Note: the PDK is modified. The flow below ran on ASAP7 with modified .lib files, in which the cells' delays, pin capacitances and power were randomly rescaled. The results are therefore not those of the original ASAP7. The other PDK files (.lef, .gds, wire RC) are unchanged.

<file path="src/rtl/conv_frame_ctrl_pkg.sv">
// conv_pkg: shared state encoding, default pixel width and counter-width helper
// for the conv_frame_ctrl frame sequencer.
package conv_pkg;

  typedef enum logic [2:0] {
    IDLE,
    CLEAR,
    RUN,
    FLUSH,
    DRAIN
  } conv_state_e;

  localparam int PIX_W_DEF = 4;

  // Bits needed to hold the values 0..n-1 (never less than one bit).
  function automatic int cnt_w(input int n);
    return (n <= 2) ? 1 : $clog2(n);
  endfunction

endpackage

</file>
<file path="src/rtl/conv_frame_ctrl_if.sv">
// conv_frame_ctrl_if: upstream (s_*) and downstream (m_*) pixel streams of the
// frame sequencer. The master modport is the sequencer's view, slave is the
// surrounding system's view.
interface conv_frame_ctrl_if #(
  parameter int PIX_W = conv_pkg::PIX_W_DEF
);
  logic [PIX_W-1:0] s_data;
  logic             s_valid;
  logic             s_ready;
  logic [PIX_W-1:0] m_data;
  logic             m_valid;
  logic             m_ready;
  logic             m_sof;
  logic             m_eol;
  logic             m_eof;

  modport master (
    input  s_data, s_valid, m_ready,
    output s_ready, m_data, m_valid, m_sof, m_eol, m_eof
  );

  modport slave (
    output s_data, s_valid, m_ready,
    input  s_ready, m_data, m_valid, m_sof, m_eol, m_eof
  );
endinterface

</file>
<file path="src/rtl/conv_frame_ctrl_pos_counter.sv">
// conv_pos_counter: position counter advancing once per enable. Tracks a column
// that wraps at W-1, a row that advances on each wrap, and a plain linear index.
// i_clr holds the counter at zero.
module conv_pos_counter
  import conv_pkg::*;
#(
  parameter int W     = 640,
  parameter int H     = 480,
  parameter int LIN_N = H * W + W + 1
) (
  input  logic                      clk,
  input  logic                      rst,
  input  logic                      i_clr,
  input  logic                      i_en,
  output logic [cnt_w(W)-1:0]       o_col,
  output logic [cnt_w(H+2)-1:0]     o_row,
  output logic [cnt_w(LIN_N)-1:0]   o_lin,
  output logic                      o_col_last,
  output logic                      o_row_last
);
  localparam int CW = cnt_w(W);
  localparam int RW = cnt_w(H + 2);
  localparam int LW = cnt_w(LIN_N);

  logic [CW-1:0] r_col;
  logic [RW-1:0] r_row;
  logic [LW-1:0] r_lin;
  logic          w_col_last;

  assign w_col_last = (r_col == CW'(W - 1));

  // Advance column/row/linear position on each enabled step.
  always_ff @(posedge clk) begin
    if (rst || i_clr) begin
      r_col <= '0;
      r_row <= '0;
      r_lin <= '0;
    end else if (i_en) begin
      r_lin <= r_lin + 1'b1;
      if (w_col_last) begin
        r_col <= '0;
        r_row <= r_row + 1'b1;
      end else begin
        r_col <= r_col + 1'b1;
      end
    end
  end

  assign o_col      = r_col;
  assign o_row      = r_row;
  assign o_lin      = r_lin;
  assign o_col_last = w_col_last;
  assign o_row_last = (r_row == RW'(H - 1));
endmodule

</file>
<file path="src/rtl/conv_frame_ctrl.sv">
// conv_frame_ctrl: frame sequencer for the streaming 3x3 blur filter.
// Accepts one frame of pixels, steps the filter, injects IMG_W+1 zero flush
// pixels at frame end and registers the filter output into a downstream
// stream tagged with SOF/EOL/EOF.
// Optional feature macro: CONV_FRAME_CNT_EN enables the completed-frame counter.
module conv_frame_ctrl
  import conv_pkg::*;
#(
  parameter int IMG_W = 640,
  parameter int IMG_H = 480,
  parameter int PIX_W = PIX_W_DEF
) (
  input  logic                clk,
  input  logic                rst,
  input  logic                i_start,
  output logic                o_busy,
  output logic                o_done,
  conv_frame_ctrl_if.master   bus,
  output logic [PIX_W-1:0]    o_filt_pixel_in,
  output logic                o_filt_en,
  output logic                o_filt_rst,
  input  logic [PIX_W-1:0]    i_filt_pixel_out,
  output logic [15:0]         o_frame_cnt
);
  localparam int LIN_N = IMG_H * IMG_W + IMG_W + 1;
  localparam int LW    = cnt_w(LIN_N);
  localparam int CW    = cnt_w(IMG_W);
  localparam int RW    = cnt_w(IMG_H + 2);

  // Step index thresholds: first step with a valid window centre, last real
  // input, last flush injection.
  localparam logic [LW-1:0] L_PEND       = LW'(IMG_W + 1);
  localparam logic [LW-1:0] L_RUN_LAST   = LW'(IMG_H * IMG_W - 1);
  localparam logic [LW-1:0] L_FLUSH_LAST = LW'(IMG_H * IMG_W + IMG_W);

  conv_state_e      r_state;
  logic             r_pend;
  logic             r_m_valid;
  logic [PIX_W-1:0] r_m_data;
  logic             r_sof;
  logic             r_eol;
  logic             r_eof;
  logic             r_done;
  logic             r_filt_rst;

  logic             w_stall;
  logic             w_s_ready;
  logic             w_filt_en;
  logic             w_capture;
  logic             w_pend_set;
  logic             w_idle;

  logic [CW-1:0]    w_in_col;
  logic [RW-1:0]    w_in_row;
  logic [LW-1:0]    w_in_lin;
  logic             w_in_col_last;
  logic             w_in_row_last;
  logic [CW-1:0]    w_out_col;
  logic [RW-1:0]    w_out_row;
  logic [LW-1:0]    w_out_lin;
  logic             w_out_col_last;
  logic             w_out_row_last;
  logic             w_unused;

  // A pending result that cannot leave the output register blocks the filter.
  assign w_stall    = r_pend & r_m_valid & ~bus.m_ready;
  assign w_s_ready  = (r_state == RUN) & ~w_stall;
  assign w_filt_en  = (r_state == RUN)   ? (bus.s_valid & w_s_ready) :
                      (r_state == FLUSH) ? ~w_stall : 1'b0;
  assign w_capture  = r_pend & (~r_m_valid | bus.m_ready);
  assign w_pend_set = w_filt_en & (w_in_lin >= L_PEND);
  assign w_idle     = (r_state == IDLE);

  conv_pos_counter #(.W(IMG_W), .H(IMG_H), .LIN_N(LIN_N)) u_in_pos (
    .clk        (clk),
    .rst        (rst),
    .i_clr      (w_idle),
    .i_en       (w_filt_en),
    .o_col      (w_in_col),
    .o_row      (w_in_row),
    .o_lin      (w_in_lin),
    .o_col_last (w_in_col_last),
    .o_row_last (w_in_row_last)
  );

  conv_pos_counter #(.W(IMG_W), .H(IMG_H), .LIN_N(LIN_N)) u_out_pos (
    .clk        (clk),
    .rst        (rst),
    .i_clr      (w_idle),
    .i_en       (w_capture),
    .o_col      (w_out_col),
    .o_row      (w_out_row),
    .o_lin      (w_out_lin),
    .o_col_last (w_out_col_last),
    .o_row_last (w_out_row_last)
  );

  // Input-side position is only needed as a linear index.
  assign w_unused = ^{w_in_col, w_in_row, w_in_col_last, w_in_row_last, w_out_lin};

  // Frame FSM plus pending-result tracking and downstream output register.
  always_ff @(posedge clk) begin
    if (rst) begin
      r_state    <= IDLE;
      r_pend     <= 1'b0;
      r_m_valid  <= 1'b0;
      r_m_data   <= '0;
      r_sof      <= 1'b0;
      r_eol      <= 1'b0;
      r_eof      <= 1'b0;
      r_done     <= 1'b0;
      r_filt_rst <= 1'b1;
    end else begin
      r_done     <= 1'b0;
      r_filt_rst <= 1'b0;
      r_pend     <= w_pend_set | (r_pend & ~w_capture);

      if (w_capture) begin
        r_m_valid <= 1'b1;
        r_m_data  <= i_filt_pixel_out;
        r_sof     <= (w_out_col == '0) && (w_out_row == '0);
        r_eol     <= w_out_col_last;
        r_eof     <= w_out_col_last & w_out_row_last;
      end else if (r_m_valid && bus.m_ready) begin
        r_m_valid <= 1'b0;
        r_sof     <= 1'b0;
        r_eol     <= 1'b0;
        r_eof     <= 1'b0;
      end

      case (r_state)
        IDLE: begin
          if (i_start) begin
            r_state    <= CLEAR;
            r_filt_rst <= 1'b1;
          end
        end
        CLEAR: r_state <= RUN;
        RUN: begin
          if (w_filt_en && (w_in_lin == L_RUN_LAST)) r_state <= FLUSH;
        end
        FLUSH: begin
          if (w_filt_en && (w_in_lin == L_FLUSH_LAST)) r_state <= DRAIN;
        end
        DRAIN: begin
          if (!r_pend && r_m_valid && bus.m_ready && r_eof) begin
            r_state <= IDLE;
            r_done  <= 1'b1;
          end
        end
        default: r_state <= IDLE;
      endcase
    end
  end

`ifdef CONV_FRAME_CNT_EN
  logic [15:0] r_frame_cnt;

  // Count completed frames, wrapping at 16 bits.
  always_ff @(posedge clk) begin
    if (rst) r_frame_cnt <= '0;
    else if (r_done) r_frame_cnt <= r_frame_cnt + 16'd1;
  end

  assign o_frame_cnt = r_frame_cnt;
`else
  assign o_frame_cnt = '0;
`endif

  assign o_busy          = (r_state != IDLE);
  assign o_done          = r_done;
  assign o_filt_rst      = r_filt_rst;
  assign o_filt_en       = w_filt_en;
  assign o_filt_pixel_in = (r_state == RUN) ? bus.s_data : '0;
  assign bus.s_ready     = w_s_ready;
  assign bus.m_data      = r_m_data;
  assign bus.m_valid     = r_m_valid;
  assign bus.m_sof       = r_sof;
  assign bus.m_eol       = r_eol;
  assign bus.m_eof       = r_eof;
endmodule
</file>
<file path="src/flat_wrapper.sv">
// flat-port wrapper written by rule: the top's interface ports become plain ports
module conv_frame_ctrl_flat import conv_pkg::*;
#(
  parameter int IMG_W = 640,
  parameter int IMG_H = 480,
  parameter int PIX_W = PIX_W_DEF
)
  (clk, rst, i_start, o_busy, o_done, o_filt_pixel_in, o_filt_en, o_filt_rst, i_filt_pixel_out, o_frame_cnt, bus_s_data, bus_s_valid, bus_m_ready, bus_s_ready, bus_m_data, bus_m_valid, bus_m_sof, bus_m_eol, bus_m_eof);
  conv_frame_ctrl_if #(.PIX_W(PIX_W)) bus_i ();
  input  logic clk;
  input  logic rst;
  input  logic i_start;
  output logic o_busy;
  output logic o_done;
  output logic [PIX_W-1:0] o_filt_pixel_in;
  output logic o_filt_en;
  output logic o_filt_rst;
  input  logic [PIX_W-1:0] i_filt_pixel_out;
  output logic [15:0] o_frame_cnt;
  input wire logic [$bits(bus_i.s_data)-1:0] bus_s_data;
  input wire logic [$bits(bus_i.s_valid)-1:0] bus_s_valid;
  input wire logic [$bits(bus_i.m_ready)-1:0] bus_m_ready;
  output wire logic [$bits(bus_i.s_ready)-1:0] bus_s_ready;
  output wire logic [$bits(bus_i.m_data)-1:0] bus_m_data;
  output wire logic [$bits(bus_i.m_valid)-1:0] bus_m_valid;
  output wire logic [$bits(bus_i.m_sof)-1:0] bus_m_sof;
  output wire logic [$bits(bus_i.m_eol)-1:0] bus_m_eol;
  output wire logic [$bits(bus_i.m_eof)-1:0] bus_m_eof;
  assign bus_i.s_data = bus_s_data;
  assign bus_i.s_valid = bus_s_valid;
  assign bus_i.m_ready = bus_m_ready;
  assign bus_s_ready = bus_i.s_ready;
  assign bus_m_data = bus_i.m_data;
  assign bus_m_valid = bus_i.m_valid;
  assign bus_m_sof = bus_i.m_sof;
  assign bus_m_eol = bus_i.m_eol;
  assign bus_m_eof = bus_i.m_eof;
  conv_frame_ctrl #(.IMG_W(IMG_W), .IMG_H(IMG_H), .PIX_W(PIX_W)) u_core (.clk(clk), .rst(rst), .i_start(i_start), .o_busy(o_busy), .o_done(o_done), .bus(bus_i), .o_filt_pixel_in(o_filt_pixel_in), .o_filt_en(o_filt_en), .o_filt_rst(o_filt_rst), .i_filt_pixel_out(i_filt_pixel_out), .o_frame_cnt(o_frame_cnt));
endmodule
</file>
<file path="config.mk">
export PLATFORM = asap7
export DESIGN_NAME = conv_frame_ctrl_flat
export DESIGN_NICKNAME = d
export VERILOG_FILES = /design/src/rtl/conv_frame_ctrl_pkg.sv /design/src/rtl/conv_frame_ctrl_if.sv /design/src/rtl/conv_frame_ctrl_pos_counter.sv /design/src/rtl/conv_frame_ctrl.sv /design/src/flat_wrapper.sv
export SDC_FILE = /design/constraint.sdc
export NUM_CORES = 1
export LEC_CHECK = 0
export ABC_AREA = 1
export BC_NLDM_LIB_FILES = /design/modified/asap7sc7p5t_AO_RVT_FF_nldm_211120.lib /design/modified/asap7sc7p5t_INVBUF_RVT_FF_nldm_220122.lib /design/modified/asap7sc7p5t_OA_RVT_FF_nldm_211120.lib /design/modified/asap7sc7p5t_SIMPLE_RVT_FF_nldm_211120.lib /design/modified/asap7sc7p5t_SEQ_RVT_FF_nldm_220123.lib
export BUFFER_PORTS_ARGS = -buffer_cell BUFx3_ASAP7_75t_R
export CAP_MARGIN = 30
export CELL_PAD_IN_SITES_DETAIL_PLACEMENT = 2
export CELL_PAD_IN_SITES_GLOBAL_PLACEMENT = 2
export CORE_UTILIZATION = 40
export CORNER = BC
export CTS_CLUSTER_SIZE = 16
export DETAILED_ROUTE_END_ITERATION = 8
export GPL_ROUTABILITY_DRIVEN = 0
export GPL_TIMING_DRIVEN = 0
export PLACE_DENSITY = 0.86
export SYNTH_ARGS = -nofsm -noshare
export SYNTH_HDL_FRONTEND = slang
export SYNTH_SLANG_ARGS = --single-unit
</file>
<file path="constraint.sdc">
# times in ps, capacitances in fF
create_clock -name clk -period 494 [get_ports clk]
set_input_delay 24.7 -clock clk [delete_from_list [all_inputs] [get_ports clk]]
set_output_delay 24.7 -clock clk [all_outputs]
set_load 5 [all_outputs]
</file>
<file path="asap7_excerpts/config.mk">
# From asap7/config.mk (excerpt)
# A value set with ?= is a default, which the design's own settings replace.
export DONT_USE_CELLS          = *x1p*_ASAP7* *xp*_ASAP7*
export DONT_USE_CELLS          += SDF* ICG*
export MIN_ROUTING_LAYER       ?= M2
export MIN_CLK_ROUTING_LAYER   ?= M4
export MAX_ROUTING_LAYER       ?= M7
</file>
<file path="asap7_excerpts/tech.lef">
# From asap7/lef/asap7_tech_1x_201209.lef (excerpt)
LAYER M1
  TYPE ROUTING ;
  DIRECTION VERTICAL ;
  PITCH 0.036 ;
  WIDTH 0.018 ;
END M1
LAYER M2
  TYPE ROUTING ;
  DIRECTION HORIZONTAL ;
  WIDTH 0.018 ;
  PITCH 0.045 0.036 ;
END M2
LAYER M3
  TYPE ROUTING ;
  DIRECTION VERTICAL ;
  PITCH 0.036 ;
  WIDTH 0.018 ;
END M3
LAYER M4
  TYPE ROUTING ;
  DIRECTION HORIZONTAL ;
  PITCH 0.048 ;
  WIDTH 0.024 ;
END M4
LAYER M5
  TYPE ROUTING ;
  DIRECTION VERTICAL ;
  PITCH 0.048 ;
  WIDTH 0.024 ;
END M5
LAYER M6
  TYPE ROUTING ;
  DIRECTION HORIZONTAL ;
  PITCH 0.064 ;
  WIDTH 0.032 ;
END M6
LAYER M7
  TYPE ROUTING ;
  DIRECTION VERTICAL ;
  PITCH 0.064 ;
  WIDTH 0.032 ;
  TYPE ROUTING ;
  DIRECTION VERTICAL ;
END M7
# From asap7/lef/asap7sc7p5t_28_R_1x_220121a.lef (excerpt)
SITE asap7sc7p5t
  CLASS CORE ;
  SIZE 0.054 BY 0.270 ;
END asap7sc7p5t
</file>
<file path="asap7_excerpts/setRC.tcl">
# From asap7/setRC.tcl (excerpt)
# kohm/um and fF/um, for estimates until the routed wires are extracted.
set_layer_rc -layer M2 -resistance 4.62311E-02 -capacitance 1.84542E-01
set_layer_rc -layer M3 -resistance 3.63251E-02 -capacitance 1.53955E-01
set_layer_rc -layer M4 -resistance 2.03083E-02 -capacitance 1.89434E-01
set_layer_rc -layer M5 -resistance 1.93005E-02 -capacitance 1.71593E-01
set_layer_rc -layer M6 -resistance 1.18619E-02 -capacitance 1.76146E-01
set_layer_rc -layer M7 -resistance 1.25311E-02 -capacitance 1.47030E-01
set_wire_rc -signal -resistance 3.23151E-02 -capacitance 1.73323E-01
set_wire_rc -clock -resistance 5.13971E-02 -capacitance 1.44549E-01
</file>
<file path="asap7_excerpts/modified/cells.lib">
/* modified .lib (not the original values) */
/* An excerpt, not the whole library; the values are the modified ones that the flow read. Cells:
   for some kinds of gate, the type with the most instances after synthesis of the first run. It
   also covers part of the worst setup path after layout of the first run. Some of that path's arcs
   have their delay table, with only the index points near the path's slews and loads. The other
   tables are samples, cut to their first index points. Units and nominal conditions, the same in
   each file, are given once. Everything else is left out. */
/* /design/modified/asap7sc7p5t_AO_RVT_FF_nldm_211120.lib (modified) */
library (asap7sc7p5t_AO_RVT_FF_nldm_211120) {
  delay_model : table_lookup;
  capacitive_load_unit (1,ff);
  leakage_power_unit : "1pW";
  time_unit : "1ps";
  voltage_unit : "1V";
  nom_voltage : 0.77;
  lu_table_template (delay_template_7x7_x1) {
    variable_1 : input_net_transition;
    variable_2 : total_output_net_capacitance;
  }
  cell (AO21x1_ASAP7_75t_R) {
    area : 0.08748;
    leakage_power () {
      value : 50.8494;
    }
    pin (Y) {
      direction : output;
      function : "(A1 * A2) + (B)";
      timing () {
        related_pin : "A1";
        timing_sense : positive_unate;
        timing_type : combinational;
        cell_rise (delay_template_7x7_x1) {
          index_1 ("5, 10");
          index_2 ("0.72, 1.44");
          values ( \
            "11.4441, 13.5553", \
            "12.259, 14.3736" \
          );
        }
      }
    }
    pin (A1) {
      direction : input;
      capacitance : 0.601408;
    }
    pin (A2) {
      direction : input;
      capacitance : 0.615148;
    }
    pin (B) {
      direction : input;
      capacitance : 0.615429;
    }
  }
}
/* /design/modified/asap7sc7p5t_INVBUF_RVT_FF_nldm_220122.lib (modified) */
library (asap7sc7p5t_INVBUF_RVT_FF_nldm_211120) {
  lu_table_template (delay_template_7x7_x1) {
    variable_1 : input_net_transition;
    variable_2 : total_output_net_capacitance;
  }
  cell (BUFx2_ASAP7_75t_R) {
    area : 0.0729;
    leakage_power () {
      value : 44.3591;
    }
    pin (Y) {
      direction : output;
      function : "A";
    }
    pin (A) {
      direction : input;
      capacitance : 0.519338;
    }
  }
  cell (BUFx6f_ASAP7_75t_R) {
    area : 0.1458;
    pin (Y) {
      direction : output;
      function : "A";
      timing () {
        related_pin : "A";
        timing_sense : positive_unate;
        timing_type : combinational;
        cell_rise (delay_template_7x7_x1) {
          index_1 ("5, 10, 20");
          index_2 ("2.88, 5.76, 11.52, 23.04");
          values ( \
            "15.5396, 17.9008, 21.984, 29.4833", \
            "17.7297, 20.079, 24.1266, 31.6229", \
            "21.2537, 23.6301, 27.6953, 35.2371" \
          );
        }
      }
    }
    pin (A) {
      direction : input;
      capacitance : 1.19984;
    }
  }
  cell (INVx1_ASAP7_75t_R) {
    area : 0.04374;
    leakage_power () {
      value : 26.093;
    }
    pin (Y) {
      direction : output;
      function : "!A";
      timing () {
        related_pin : "A";
        timing_sense : negative_unate;
        timing_type : combinational;
        cell_rise (delay_template_7x7_x1) {
          index_1 ("5, 10, 20");
          index_2 ("0.72, 1.44, 2.88");
          values ( \
            "8.54578, 11.7952, 18.1581", \
            "10.9777, 14.5622, 20.8964", \
            "14.4193, 19.1806, 26.6833" \
          );
        }
      }
    }
    pin (A) {
      direction : input;
      capacitance : 0.642693;
    }
  }
}
/* /design/modified/asap7sc7p5t_OA_RVT_FF_nldm_211120.lib (modified) */
library (asap7sc7p5t_OA_RVT_FF_nldm_211120) {
  lu_table_template (delay_template_7x7_x1) {
    variable_1 : input_net_transition;
    variable_2 : total_output_net_capacitance;
  }
  cell (OA21x2_ASAP7_75t_R) {
    area : 0.10206;
    leakage_power () {
      value : 67.484;
    }
    pin (Y) {
      direction : output;
      function : "(A1 * B) + (A2 * B)";
      timing () {
        related_pin : "A1";
        timing_sense : positive_unate;
        timing_type : combinational;
        cell_rise (delay_template_7x7_x1) {
          index_1 ("5, 10, 20");
          index_2 ("1.44, 2.88");
          values ( \
            "15.6223, 18.15", \
            "17.0821, 19.6103", \
            "19.8808, 22.383" \
          );
        }
      }
    }
    pin (A1) {
      direction : input;
      capacitance : 0.482318;
    }
    pin (A2) {
      direction : input;
      capacitance : 0.505822;
    }
    pin (B) {
      direction : input;
      capacitance : 0.49633;
    }
  }
}
/* /design/modified/asap7sc7p5t_SIMPLE_RVT_FF_nldm_211120.lib (modified) */
library (asap7sc7p5t_SIMPLE_RVT_FF_nldm_250407) {
  lu_table_template (delay_template_7x7) {
    variable_1 : input_net_transition;
    variable_2 : total_output_net_capacitance;
  }
  power_lut_template (power_template_7x7) {
    variable_1 : input_transition_time;
    variable_2 : total_output_net_capacitance;
  }
  cell (AND2x2_ASAP7_75t_R) {
    area : 0.08748;
    pin (Y) {
      direction : output;
      function : "(A * B)";
      timing () {
        related_pin : "B";
        timing_sense : positive_unate;
        timing_type : combinational;
        cell_rise (delay_template_7x7) {
          index_1 ("40, 80");
          index_2 ("1.44, 2.88, 5.76");
          values ( \
            "23.532, 26.2347, 30.9014", \
            "28.3942, 31.1464, 35.8482" \
          );
        }
      }
    }
    pin (A) {
      direction : input;
      capacitance : 0.412835;
    }
    pin (B) {
      direction : input;
      capacitance : 0.421218;
    }
  }
  cell (AND3x1_ASAP7_75t_R) {
    area : 0.08748;
    cell_leakage_power : 47.7169;
    leakage_power () {
      value : 47.7169;
    }
    pin (Y) {
      direction : output;
      function : "(A * B * C)";
      internal_power () {
        related_pin : "C";
        rise_power (power_template_7x7) {
          index_1 ("5, 10, 20");
          index_2 ("0.72, 1.44, 2.88");
          values ( \
            "0.362125, 0.371959, 0.383826", \
            "0.351447, 0.361175, 0.373079", \
            "0.34154, 0.347904, 0.358508" \
          );
        }
      }
    }
    pin (A) {
      direction : input;
      capacitance : 0.476925;
    }
    pin (B) {
      direction : input;
      capacitance : 0.447086;
    }
    pin (C) {
      direction : input;
      capacitance : 0.471154;
    }
  }
  cell (NAND2x1_ASAP7_75t_R) {
    area : 0.08748;
    cell_leakage_power : 45.2741;
    leakage_power () {
      value : 45.2741;
    }
    pin (Y) {
      direction : output;
      function : "(!A) + (!B)";
      internal_power () {
        related_pin : "B";
        rise_power (power_template_7x7) {
          index_1 ("5, 10");
          index_2 ("0.72, 1.44, 2.88");
          values ( \
            "0.279711, 0.305815, 0.329699", \
            "0.255113, 0.277761, 0.304103" \
          );
        }
      }
    }
    pin (A) {
      direction : input;
      capacitance : 0.766076;
    }
    pin (B) {
      direction : input;
      capacitance : 0.76719;
    }
  }
  cell (NAND2x2_ASAP7_75t_R) {
    area : 0.1458;
    pin (Y) {
      direction : output;
      function : "(!A) + (!B)";
      timing () {
        related_pin : "B";
        timing_sense : negative_unate;
        timing_type : combinational;
        cell_rise (delay_template_7x7) {
          index_1 ("20, 40");
          index_2 ("5.76, 11.52");
          values ( \
            "21.4241, 31.0329", \
            "28.2264, 39.4885" \
          );
        }
      }
    }
    pin (A) {
      direction : input;
      capacitance : 1.49035;
    }
    pin (B) {
      direction : input;
      capacitance : 1.57745;
    }
  }
  cell (NOR2x1_ASAP7_75t_R) {
    area : 0.08748;
    cell_leakage_power : 22.019;
    leakage_power () {
      value : 22.019;
    }
    pin (Y) {
      direction : output;
      function : "(!A * !B)";
    }
    pin (A) {
      direction : input;
      capacitance : 1.10033;
    }
    pin (B) {
      direction : input;
      capacitance : 1.11523;
    }
  }
  cell (NOR2x2_ASAP7_75t_R) {
    area : 0.1458;
    pin (Y) {
      direction : output;
      function : "(!A * !B)";
      timing () {
        related_pin : "A";
        timing_sense : negative_unate;
        timing_type : combinational;
        cell_fall (delay_template_7x7) {
          index_1 ("20, 40");
          index_2 ("5.76, 11.52");
          values ( \
            "25.3318, 35.6183", \
            "32.7408, 44.9859" \
          );
        }
      }
    }
    pin (A) {
      direction : input;
      capacitance : 2.12939;
    }
    pin (B) {
      direction : input;
      capacitance : 2.24885;
    }
  }
  cell (OR4x1_ASAP7_75t_R) {
    area : 0.10206;
    cell_leakage_power : 57.3637;
    leakage_power () {
      value : 57.3637;
    }
    pin (Y) {
      direction : output;
      function : "(A) + (B) + (C) + (D)";
      timing () {
        related_pin : "A";
        timing_sense : positive_unate;
        timing_type : combinational;
        cell_rise (delay_template_7x7) {
          index_1 ("5, 10");
          index_2 ("0.72, 1.44");
          values ( \
            "11.5795, 13.9703", \
            "13.234, 15.6277" \
          );
        }
      }
    }
    pin (A) {
      direction : input;
      capacitance : 0.617514;
    }
    pin (B) {
      direction : input;
      capacitance : 0.576826;
    }
    pin (C) {
      direction : input;
      capacitance : 0.575594;
    }
    pin (D) {
      direction : input;
      capacitance : 0.592616;
    }
  }
  cell (TIELOx1_ASAP7_75t_R) {
    area : 0.04374;
    cell_leakage_power : 1.03192;
    leakage_power () {
      value : 1.03192;
    }
    pin (L) {
      direction : output;
      function : "0";
    }
  }
  cell (XOR2x2_ASAP7_75t_R) {
    area : 0.16038;
    cell_leakage_power : 82.0144;
    leakage_power () {
      value : 82.0144;
    }
    pin (Y) {
      direction : output;
      function : "(A * !B) + (!A * B)";
      timing () {
        related_pin : "A";
        timing_sense : non_unate;
        timing_type : combinational;
        cell_rise (delay_template_7x7) {
          index_1 ("5, 10");
          index_2 ("1.44, 2.88");
          values ( \
            "23.2362, 25.8367", \
            "24.7122, 27.3169" \
          );
        }
      }
    }
    pin (A) {
      direction : input;
      capacitance : 0.786703;
    }
    pin (B) {
      direction : input;
      capacitance : 0.854575;
    }
  }
}
/* /design/modified/asap7sc7p5t_SEQ_RVT_FF_nldm_220123.lib (modified) */
library (asap7sc7p5t_SEQ_RVT_FF_nldm_220123) {
  lu_table_template (delay_template_7x7) {
    variable_1 : input_net_transition;
    variable_2 : total_output_net_capacitance;
  }
  power_lut_template (passive_power_template_7x1) {
    variable_1 : input_transition_time;
  }
  cell (DFFHQNx1_ASAP7_75t_R) {
    area : 0.2916;
    leakage_power () {
      value : 141.656;
    }
    pin (QN) {
      direction : output;
      function : "IQN";
      timing () {
        related_pin : "CLK";
        timing_sense : non_unate;
        timing_type : rising_edge;
        cell_rise (delay_template_7x7) {
          index_1 ("20, 40");
          index_2 ("2.88, 5.76");
          values ( \
            "55.5381, 66.3887", \
            "59.953, 70.8023" \
          );
        }
      }
    }
    pin (CLK) {
      direction : input;
      capacitance : 0.454149;
      internal_power () {
        when : "(!D * !QN)";
        fall_power (passive_power_template_7x1) {
          index_1 ("5, 10");
          values ( \
            "0.759136, 0.753008" \
          );
        }
      }
    }
    pin (D) {
      direction : input;
      capacitance : 0.540574;
    }
    ff (IQN,IQNN) {
      clocked_on : "CLK";
      next_state : "!D";
    }
  }
}
</file>
(results with the modified .lib)
Cells and area after synthesis of the first run, for the excerpt's cell types
- cells by type (cell ; number ; area (um2)):
    INVx1 ; 57 ; 2.493
    DFFHQNx1 ; 52 ; 15.163
    AND3x1 ; 36 ; 3.149
    NAND2x1 ; 30 ; 2.624
    AO21x1 ; 28 ; 2.449
    NOR2x1 ; 26 ; 2.274
    BUFx2 ; 23 ; 1.677
    AND2x2 ; 21 ; 1.837
    OA21x2 ; 16 ; 1.633
    NOR2x2 ; 4 ; 0.583
    XOR2x2 ; 3 ; 0.481
    BUFx6f ; 3 ; 0.437
    NAND2x2 ; 2 ; 0.292
    OR4x1 ; 2 ; 0.204
    TIELOx1 ; 1 ; 0.044
    other types (16) ; 86 ; 11.256
    total ; 390 ; 46.598

Cell delays on the worst setup path of the routed design of the first run
Extracted parasitics: loads include the wires, and delays are computed at the effective capacitance, not at the whole load.
- path kind: reg-to-output
- clock arrival at the launching flip-flop: 62.7 ps
- arcs (cell ; pins ; transitions ; input wire delay (ps) ; input transition (ps) ; load (fF) ; arc delay (ps) ; arrival at the output (ps)):
    DFFHQNx1 ; CLK->QN ; rise->rise ; 0.0 ; 31.9 ; 3.63 ; 60.9 ; 123.6
    NOR2x2 ; A->Y ; rise->fall ; 0.2 ; 36.5 ; 6.55 ; 32.9 ; 156.7
    NAND2x2 ; B->Y ; fall->rise ; 0.4 ; 39.9 ; 8.71 ; 33.6 ; 190.8
    AND2x2 ; B->Y ; rise->rise ; 1.0 ; 44.7 ; 1.24 ; 23.7 ; 215.4
    BUFx6f ; A->Y ; rise->rise ; 0.1 ; 9.2 ; 11.30 ; 22.0 ; 237.5
    BUFx3 ; A->Y ; rise->rise ; 3.8 ; 24.7 ; 5.23 ; 28.5 ; 269.8
- arrival time: 270.4 ps
- data required time: 469.3 ps
- slack: 198.9 ps

(results with the modified .lib)
==> results of run 1 <==
-- final timing paths --
path                                   from                   endpoint  slack [ps]  cells after the start
setup reg to reg         u_core.bus.m_valid  u_core.u_in_pos.o_lin[17]         248                      7
setup / recovery         u_core.bus.m_valid                  o_filt_en         199                      5
hold reg to reg   u_core.u_out_pos.o_row[4]  u_core.u_out_pos.o_row[4]          45                      1
hold / removal          i_filt_pixel_out[2]       u_core.bus.m_data[2]           2                      4
-- worst reg2reg max path, stage by stage (launching register included) --
cell      delay [ps]
DFFHQNx1          61
NOR2x2            33
NAND2x2           34
NAND2x2           18
NOR2x1            35
AND3x1            33
NAND3x1           12
AOI21x1            9
-- power groups by stage --
stage / Sequential (mW) / Combinational, mW / Clock [mW]
2_1_floorplan: 0.184 / 0.126 / 0
3_3_place_gp: 0.185 / 0.160 / 0
3_5_place_dp: 0.185 / 0.162 / 0
4_1_cts: 0.179 / 0.166 / 0.119
5_1_grt: 0.179 / 0.173 / 0.125
6_report: 0.179 / 0.165 / 0.118
-- cells in the mapped netlist, types with 11 or more instances --
master	instances	share of area [%]
NOR2x1	26	4.9
AO21x1	28	5.3
DFFHQNx1	52	33
AND4x1	11	2.4
NAND3x1	11	3.8
AND3x1	36	6.8
OAI21x1	12	3.0
NAND2x1	30	5.6
INVx1	57	5.4
OA21x2	16	3.5
BUFx2	23	3.6
AOI21x1	25	6.3
AND2x2	21	3.9
-- flip-flops by register name, indices dropped and copies added, names as in the netlist --
signal	flops
u_core.bus.m_data	4
u_core.bus.m_eof	1
u_core.bus.m_eol	1
u_core.bus.m_sof	1
u_core.bus.m_valid	1
u_core.o_done	1
u_core.o_filt_rst	1
u_core.r_pend	1
u_core.r_state	3
u_core.u_in_pos.o_lin	19
u_core.u_out_pos.o_col	10
u_core.u_out_pos.o_row	9
-- metal layers --
| layer | up-vias | part of all wire [%] | global-route usage [%] | wire length (µm) |
|---|---|---|---|---|
| M1 | 1387 | - | - | - |
| M6 | 0 | 0 | 0 | 0 |
| M2 | 1880 | 45 | 18.5 | 461 |
| M4 | 15 | 4.9 | 1.80 | 50 |
| M7 | - | 0 | 0 | 0 |
| M5 | 0 | 1.5 | 1.61 | 15 |
| M3 | 97 | 49 | 16.2 | 502 |
-- stage by stage --
step | cell area [µm²] | power [mW] | instances
floorplan | 47.3 | 0.311 | 405
global placement | 52.0 | 0.346 | 511
detailed placement | 52.0 | 0.348 | 511
CTS | 54.1 | 0.464 | 531
global route | 54.2 | 0.478 | 532
finish | 54.2 | 0.462 | 532
-- logic make-up after synthesis --
family / after synthesis
other: 1
buffers and inverters: 87
xor gates and xnor gates: 3
DFF: 52
AOI/OAI and AO/OA: 97
and+or+nand+nor: 150
-- timing repair --
| item | CTS | global route |
|---|---|---|
| resized for setup | 0 | 0 |
| setup endpoints to repair | 0 | 0 |
| hold buffers | 12 | 1 |
| endpoints found under the hold margin | 12 | 1 |
-- cell type report --
class                      count  area share (%)
buffer                        28            4.23
multi-input combinational    250            48.9
inverter                      59            4.82
timing repair buffer          41            6.27
sequential                    52            28.0
tie                           16            1.29
clock inverter                 2           0.754
clock buffer                   6            1.53
tap                           78            4.20
-- layout by cell type, fill, tap and decap left out, drive strengths merged --
| cell | Yosys | layout |
|---|---|---|
| BUF | 28 | 75 |
| INV | 59 | 60 |
| DFFHQN | 52 | 52 |
| AND3 | 37 | 37 |
| NAND2 | 32 | 32 |
| NOR2 | 30 | 30 |
| AO21 | 28 | 28 |
| AOI21 | 25 | 25 |
| AND2 | 21 | 21 |
| OA21 | 16 | 16 |
| TIELO | 1 | 16 |
| NAND3 | 13 | 13 |
| OAI21 | 12 | 12 |
| AND4 | 11 | 11 |
| AOI211 | 6 | 6 |
| OA211 | 4 | 4 |
| XOR2 | 3 | 3 |
| OR4 | 2 | 2 |
| OR2 | 2 | 2 |
| AOI22 | 2 | 2 |
| AOI221 | 2 | 2 |
| AND5 | 2 | 2 |
| AO32 | 1 | 1 |
| AO31 | 1 | 1 |
| CKINVDC | 0 | 1 |
==> flow_metrics.tcl, run 1 <==
set metrics [dict create \
    status "finished, final reports clean" \
    crit_slowest_cell "DFFHQNx1" \
    ff_latch_area_um2 15.2 \
    fillerInstances 786 \
    startpoint_type "flip-flop" \
    syn_inst 390 \
    drc 0 \
    clk_latency_ps 63 \
    clkSinkCount 52 \
    ys_async_sr_fraction_pct 0 \
    synthAdderAreaFrac_pct 0 \
    synth_xor_xnor_area_share_pct 1.03 \
    whs_ps 2.29 \
    first_iter_violations 59 \
    yosys.area_share.simple_pct 32.3 \
    overflow 0 \
    final_antenna_net_count 0 \
    multi_input_area_um2 26.5 \
    fin_skew_ps 4.00 \
    power.switching_uw 154 \
    ys_types 31 \
    relSlewSlack_pct 78.8 \
    worstPathMaxFanout 10 \
    core_area_um2 113 \
    crit_buf_inv 2 \
    cts_tree "built" \
    routedWlPerCell_um 1.94 \
    hold_class "input port to flip-flop" \
    postCtsSetupBuffers 0 \
    comb_power_share_pct 35.7 \
    worstSetupEndpointType "output pin" \
    antennaDiodeCount 0 \
    pre_cts_slack_ps 245 \
    p_leak_nw 23.4 \
    viasPerCell 6.35 \
    grt_pass1_wl_um 1680 \
    grt_max_degree 19 \
    peakVddDrop_v 0.00395 \
    numCtsBuffers 5 \
    drive_above_1_share_pct 29.7 \
    ys_warn_count 1 \
    synth_ff_type "DFFHQNx1" \
    grt_pass1_vias 3475 \
    ys_ff_latch 52 \
    synth_comb_area_leader "simple AND/OR/NAND/NOR gates" \
    synth_compound_area_share_pct 23.5 \
    p_int_uw 308 \
    worstMarginPinSlew_ps 67.8 \
    tns_ps 0 \
    setup_viol 0 \
    cts-root-buf "BUFx4" \
    ios 46 \
    grt_setup_unrepaired "false" \
    power_frac_clock_pct 25.6 \
    die_h_um 12.8 \
    hold_viol_final 0 \
    slowest_delay_ps 61 \
    max-cap-violations 0 \
    initial_core_util_pct 41.2 \
    crit_chain "NOR2x2 > NAND2x2 > AND2x2 > BUFx6f > BUFx3" \
    synth_area_um2 46.6 \
    clk_pin_slew_ps 32 \
    avgSynthCellArea_um2 0.119 \
    grt_usage_pct 7.87 \
    cpLargestDelayFamily "simple AND/OR/NAND/NOR gates" \
    row_count 39 \
    die-area_um2 164 \
    io_buffers 28 \
    synth_seq_area_share_pct 32.5 \
    dpl.hpwl_um 775 \
    worstPathArrival_ps 270 \
    dr.pass1.iters 2 \
    clk_path_buf_depth 2 \
    setup_ws_ps 199 \
    syn2layout_area_growth_pct 16.2 \
    post-route-period-util_pct 59.7 \
    swShare_pct 33.4 \
    period_needed_ps 295 \
    finalCoreUtilization_pct 47.9 \
    vias 3379 \
    power_frac_seq_pct 38.7 \
    dieWidth_um 12.8 \
    drv_slew 0 \
    routed_wl_um 1030 \
    htreeDepth 2 \
    crit_type "flip-flop to output pin" \
    nNetsFinal 466 \
    fmaxAchievable_mhz 3390 \
    required_ps 469 \
    cellPowerDensity_mw_per_mm2 8530 \
]
Power figures use the tool's default switching activity.
==> run 2, diff against run 1 <==
--- a/config.mk
+++ b/config.mk
@@ -11,13 +11,13 @@
 export CAP_MARGIN = 30
 export CELL_PAD_IN_SITES_DETAIL_PLACEMENT = 2
 export CELL_PAD_IN_SITES_GLOBAL_PLACEMENT = 2
-export CORE_UTILIZATION = 40
+export CORE_UTILIZATION = 34
 export CORNER = BC
 export CTS_CLUSTER_SIZE = 16
 export DETAILED_ROUTE_END_ITERATION = 8
 export GPL_ROUTABILITY_DRIVEN = 0
 export GPL_TIMING_DRIVEN = 0
-export PLACE_DENSITY = 0.86
+export PLACE_DENSITY = 0.78
 export SYNTH_ARGS = -nofsm -noshare
 export SYNTH_HDL_FRONTEND = slang
 export SYNTH_SLANG_ARGS = --single-unit
==> constraint.sdc (replaced) <==
# times in ps, capacitances in fF
create_clock -name clk -period 250 [get_ports clk]
set_input_delay 12.5 -clock clk [delete_from_list [all_inputs] [get_ports clk]]
set_output_delay 12.5 -clock clk [all_outputs]
set_load 5 [all_outputs]
(results with the modified .lib)
==> run 2 against run 1 <==
Effect of this change: clock skew fell by 0.42 ps; clock power rose by 93%; largest power group unchanged; largest cell class unchanged; clock-buffer cell count rose by 1; core utilization fell by 6.9 points; worst hold slack improved by 1.4 ps; power rose by 100%; highest routed layer unchanged; setup slack got worse by 190 ps; critical path depth fell by 1; die area rose by 15%.
==> flow_metrics.tcl, run 2 (same netlist as run 1, synthesis figures left out) <==
set metrics [dict create \
    status "finished, final reports clean" \
    required_ps 238 \
    worstSetupEndpointType "output pin" \
    initial_core_util_pct 34.4 \
    worstPathMaxFanout 8 \
    final_common_cell "INVx1" \
    wl_m2_um 475 \
    nNetsFinal 480 \
    drive_above_1_share_pct 32.9 \
    relSlewSlack_pct 81.4 \
    grt_use_m2_pct 16.1 \
    hold_path.startpoint "rst" \
    pre_cts_slack_ps -2.14 \
    fin_skew_ps 3.58 \
    setup_ws_ps 8.53 \
    core_area_um2 135 \
    drv_slew 0 \
    drc 0 \
    ios 46 \
    holdPathStages 4 \
    final_antenna_net_count 0 \
    fillerInstances 870 \
    clk_path_buf_depth 2 \
    hold_class "input port to flip-flop" \
    place_area_um2 52.2 \
    final_cells 554 \
    period_needed_ps 241 \
    max-cap-violations 0 \
    worstRegToRegCells 8 \
    hold_viol_final 0 \
    fin_area_um2 55.4 \
    cts_tree "built" \
    numCtsBuffers 5 \
    slowest_delay_ps 69 \
    dieWidth_um 13.7 \
    clk_pin_slew_ps 29 \
    rrSetupSlack_ps 16 \
    setup_viol 0 \
    antennaDiodeCount 0 \
    crit_chain "INVx4 > AND3x1 > AND2x2 > BUFx3" \
    viasPerCell 6.23 \
    dp.cells 519 \
    grt_usage_pct 6.98 \
    worstMarginPinSlew_ps 59.5 \
    io_buffers 28 \
    clkSinkCount 52 \
    crit_type "flip-flop to output pin" \
    worstPathArrival_ps 229 \
    final_cell_mix "55 x INVx1, 49 x DFFHQNx1, 41 x BUFx3" \
    overflow 0 \
    min_to "u_core.o_filt_rst" \
    vias 3454 \
    cellPowerDensity_mw_per_mm2 16800 \
    total_power_uw 930 \
    routed_wl_um 1060 \
    worstReg2RegEnd "u_core.u_out_pos.o_col[9]" \
    grt_util_m3_pct 14.5 \
    first_iter_violations 71 \
    grt_busiest_layer "M2" \
    r2r_start "u_core.bus.m_valid" \
    grt_use_m4_pct 1.50 \
    row_count 43 \
    fmaxAchievable_mhz 4140 \
    wl_m4_um 43 \
    grt_pass1_vias 3529 \
    grt_pass1_wl_um 1730 \
    clk_latency_ps 62 \
    startpoint_type "flip-flop" \
    syn2layout_area_growth_pct 19.0 \
    die-area_um2 188 \
    cts-root-buf "BUFx4" \
    die_h_um 13.7 \
    dpl.hpwl_um 785 \
    post-route-period-util_pct 96.6 \
    wl_m3_um 523 \
    grt_max_degree 17 \
    p_leak_nw 24.3 \
    peakVddDrop_v 0.00480 \
    htreeDepth 2 \
    dr.pass1.iters 3 \
    largest_reg_flops 19 \
    tns_ps 0 \
    routedWlPerCell_um 1.91 \
    crit_slowest_cell "DFFHQNx2" \
]
run 2: final cells by class:
| type | count | area [µm²] | share of cell area, % |
|---|---|---|---|
| plain buffers | 28 | 2.29 | 4.13 |
| clock inverters | 1 | 0.0875 | 0.158 |
| flip-flops and latches | 52 | 15.2 | 27.4 |
| repair buffers | 55 | 4.58 | 8.26 |
| clock buffers | 7 | 0.904 | 1.63 |
| tie cells | 16 | 0.700 | 1.26 |
| well taps | 86 | 2.51 | 4.52 |
| inverters | 59 | 2.67 | 4.81 |
| multi-input cells | 250 | 26.5 | 47.8 |
run 2: how the worst max path moves through the flow:
stage / cells past startpoint / slack [ps] / startpoint / endpoint
2_1_floorplan: 7 / 22 / u_core.bus.m_valid / u_core.u_out_pos.o_row[2]
3_3_place_gp: 6 / -0.07 / u_core.r_state[0] / u_core.u_in_pos.o_lin[17]
3_5_place_dp: 6 / -2 / u_core.r_state[0] / u_core.u_in_pos.o_lin[17]
4_1_cts: 4 / 0.9 / u_core.r_state[1] / bus_s_ready
5_1_grt: 4 / -2 / u_core.r_state[1] / bus_s_ready
6_report: 4 / 9 / u_core.r_state[1] / bus_s_ready
run 2: worst max-delay path: cells and delay by family, from the launching register on:
kind,cells,cell delay [ps]
buf+inv,2,45
flops,1,69
simple gates,2,51
run 2: timing repair:
| item | 4_1_cts | 5_1_grt |
|---|---|---|
| pin swaps | 3 | 1 |
| setup buffers | 8 | 3 |
| hold buffers | 16 | 0 |
| resized for setup | 5 | 2 |
| endpoints found under the hold margin | 13 | 0 |
| endpoints found under the setup margin | 2 | 10 |
run 2: power breakdown:
part | switching (mW) | total [mW] | internal (mW)
Combinational | 0.186 | 0.344 | 0.158
Clock | 0.101 | 0.228 | 0.127
Sequential | 0.0149 | 0.357 | 0.343
run 2: through the flow:
stage	util [%]	hold WS, ps
3_3_place_gp	38.6	29.0
5_1_grt	40.9	1.17
6_report	40.9	3.70
2_1_floorplan	-	12.8
3_5_place_dp	38.6	29.0
4_1_cts	40.7	2.27
run 2: routing by layer:
metal / vias to the layer above / part of all wire (%)
M5: 0 / 1.4
M4: 10 / 4.1
M7: - / 0
M3: 98 / 49
M2: 1931 / 45
M1: 1415 / -
M6: 0 / 0
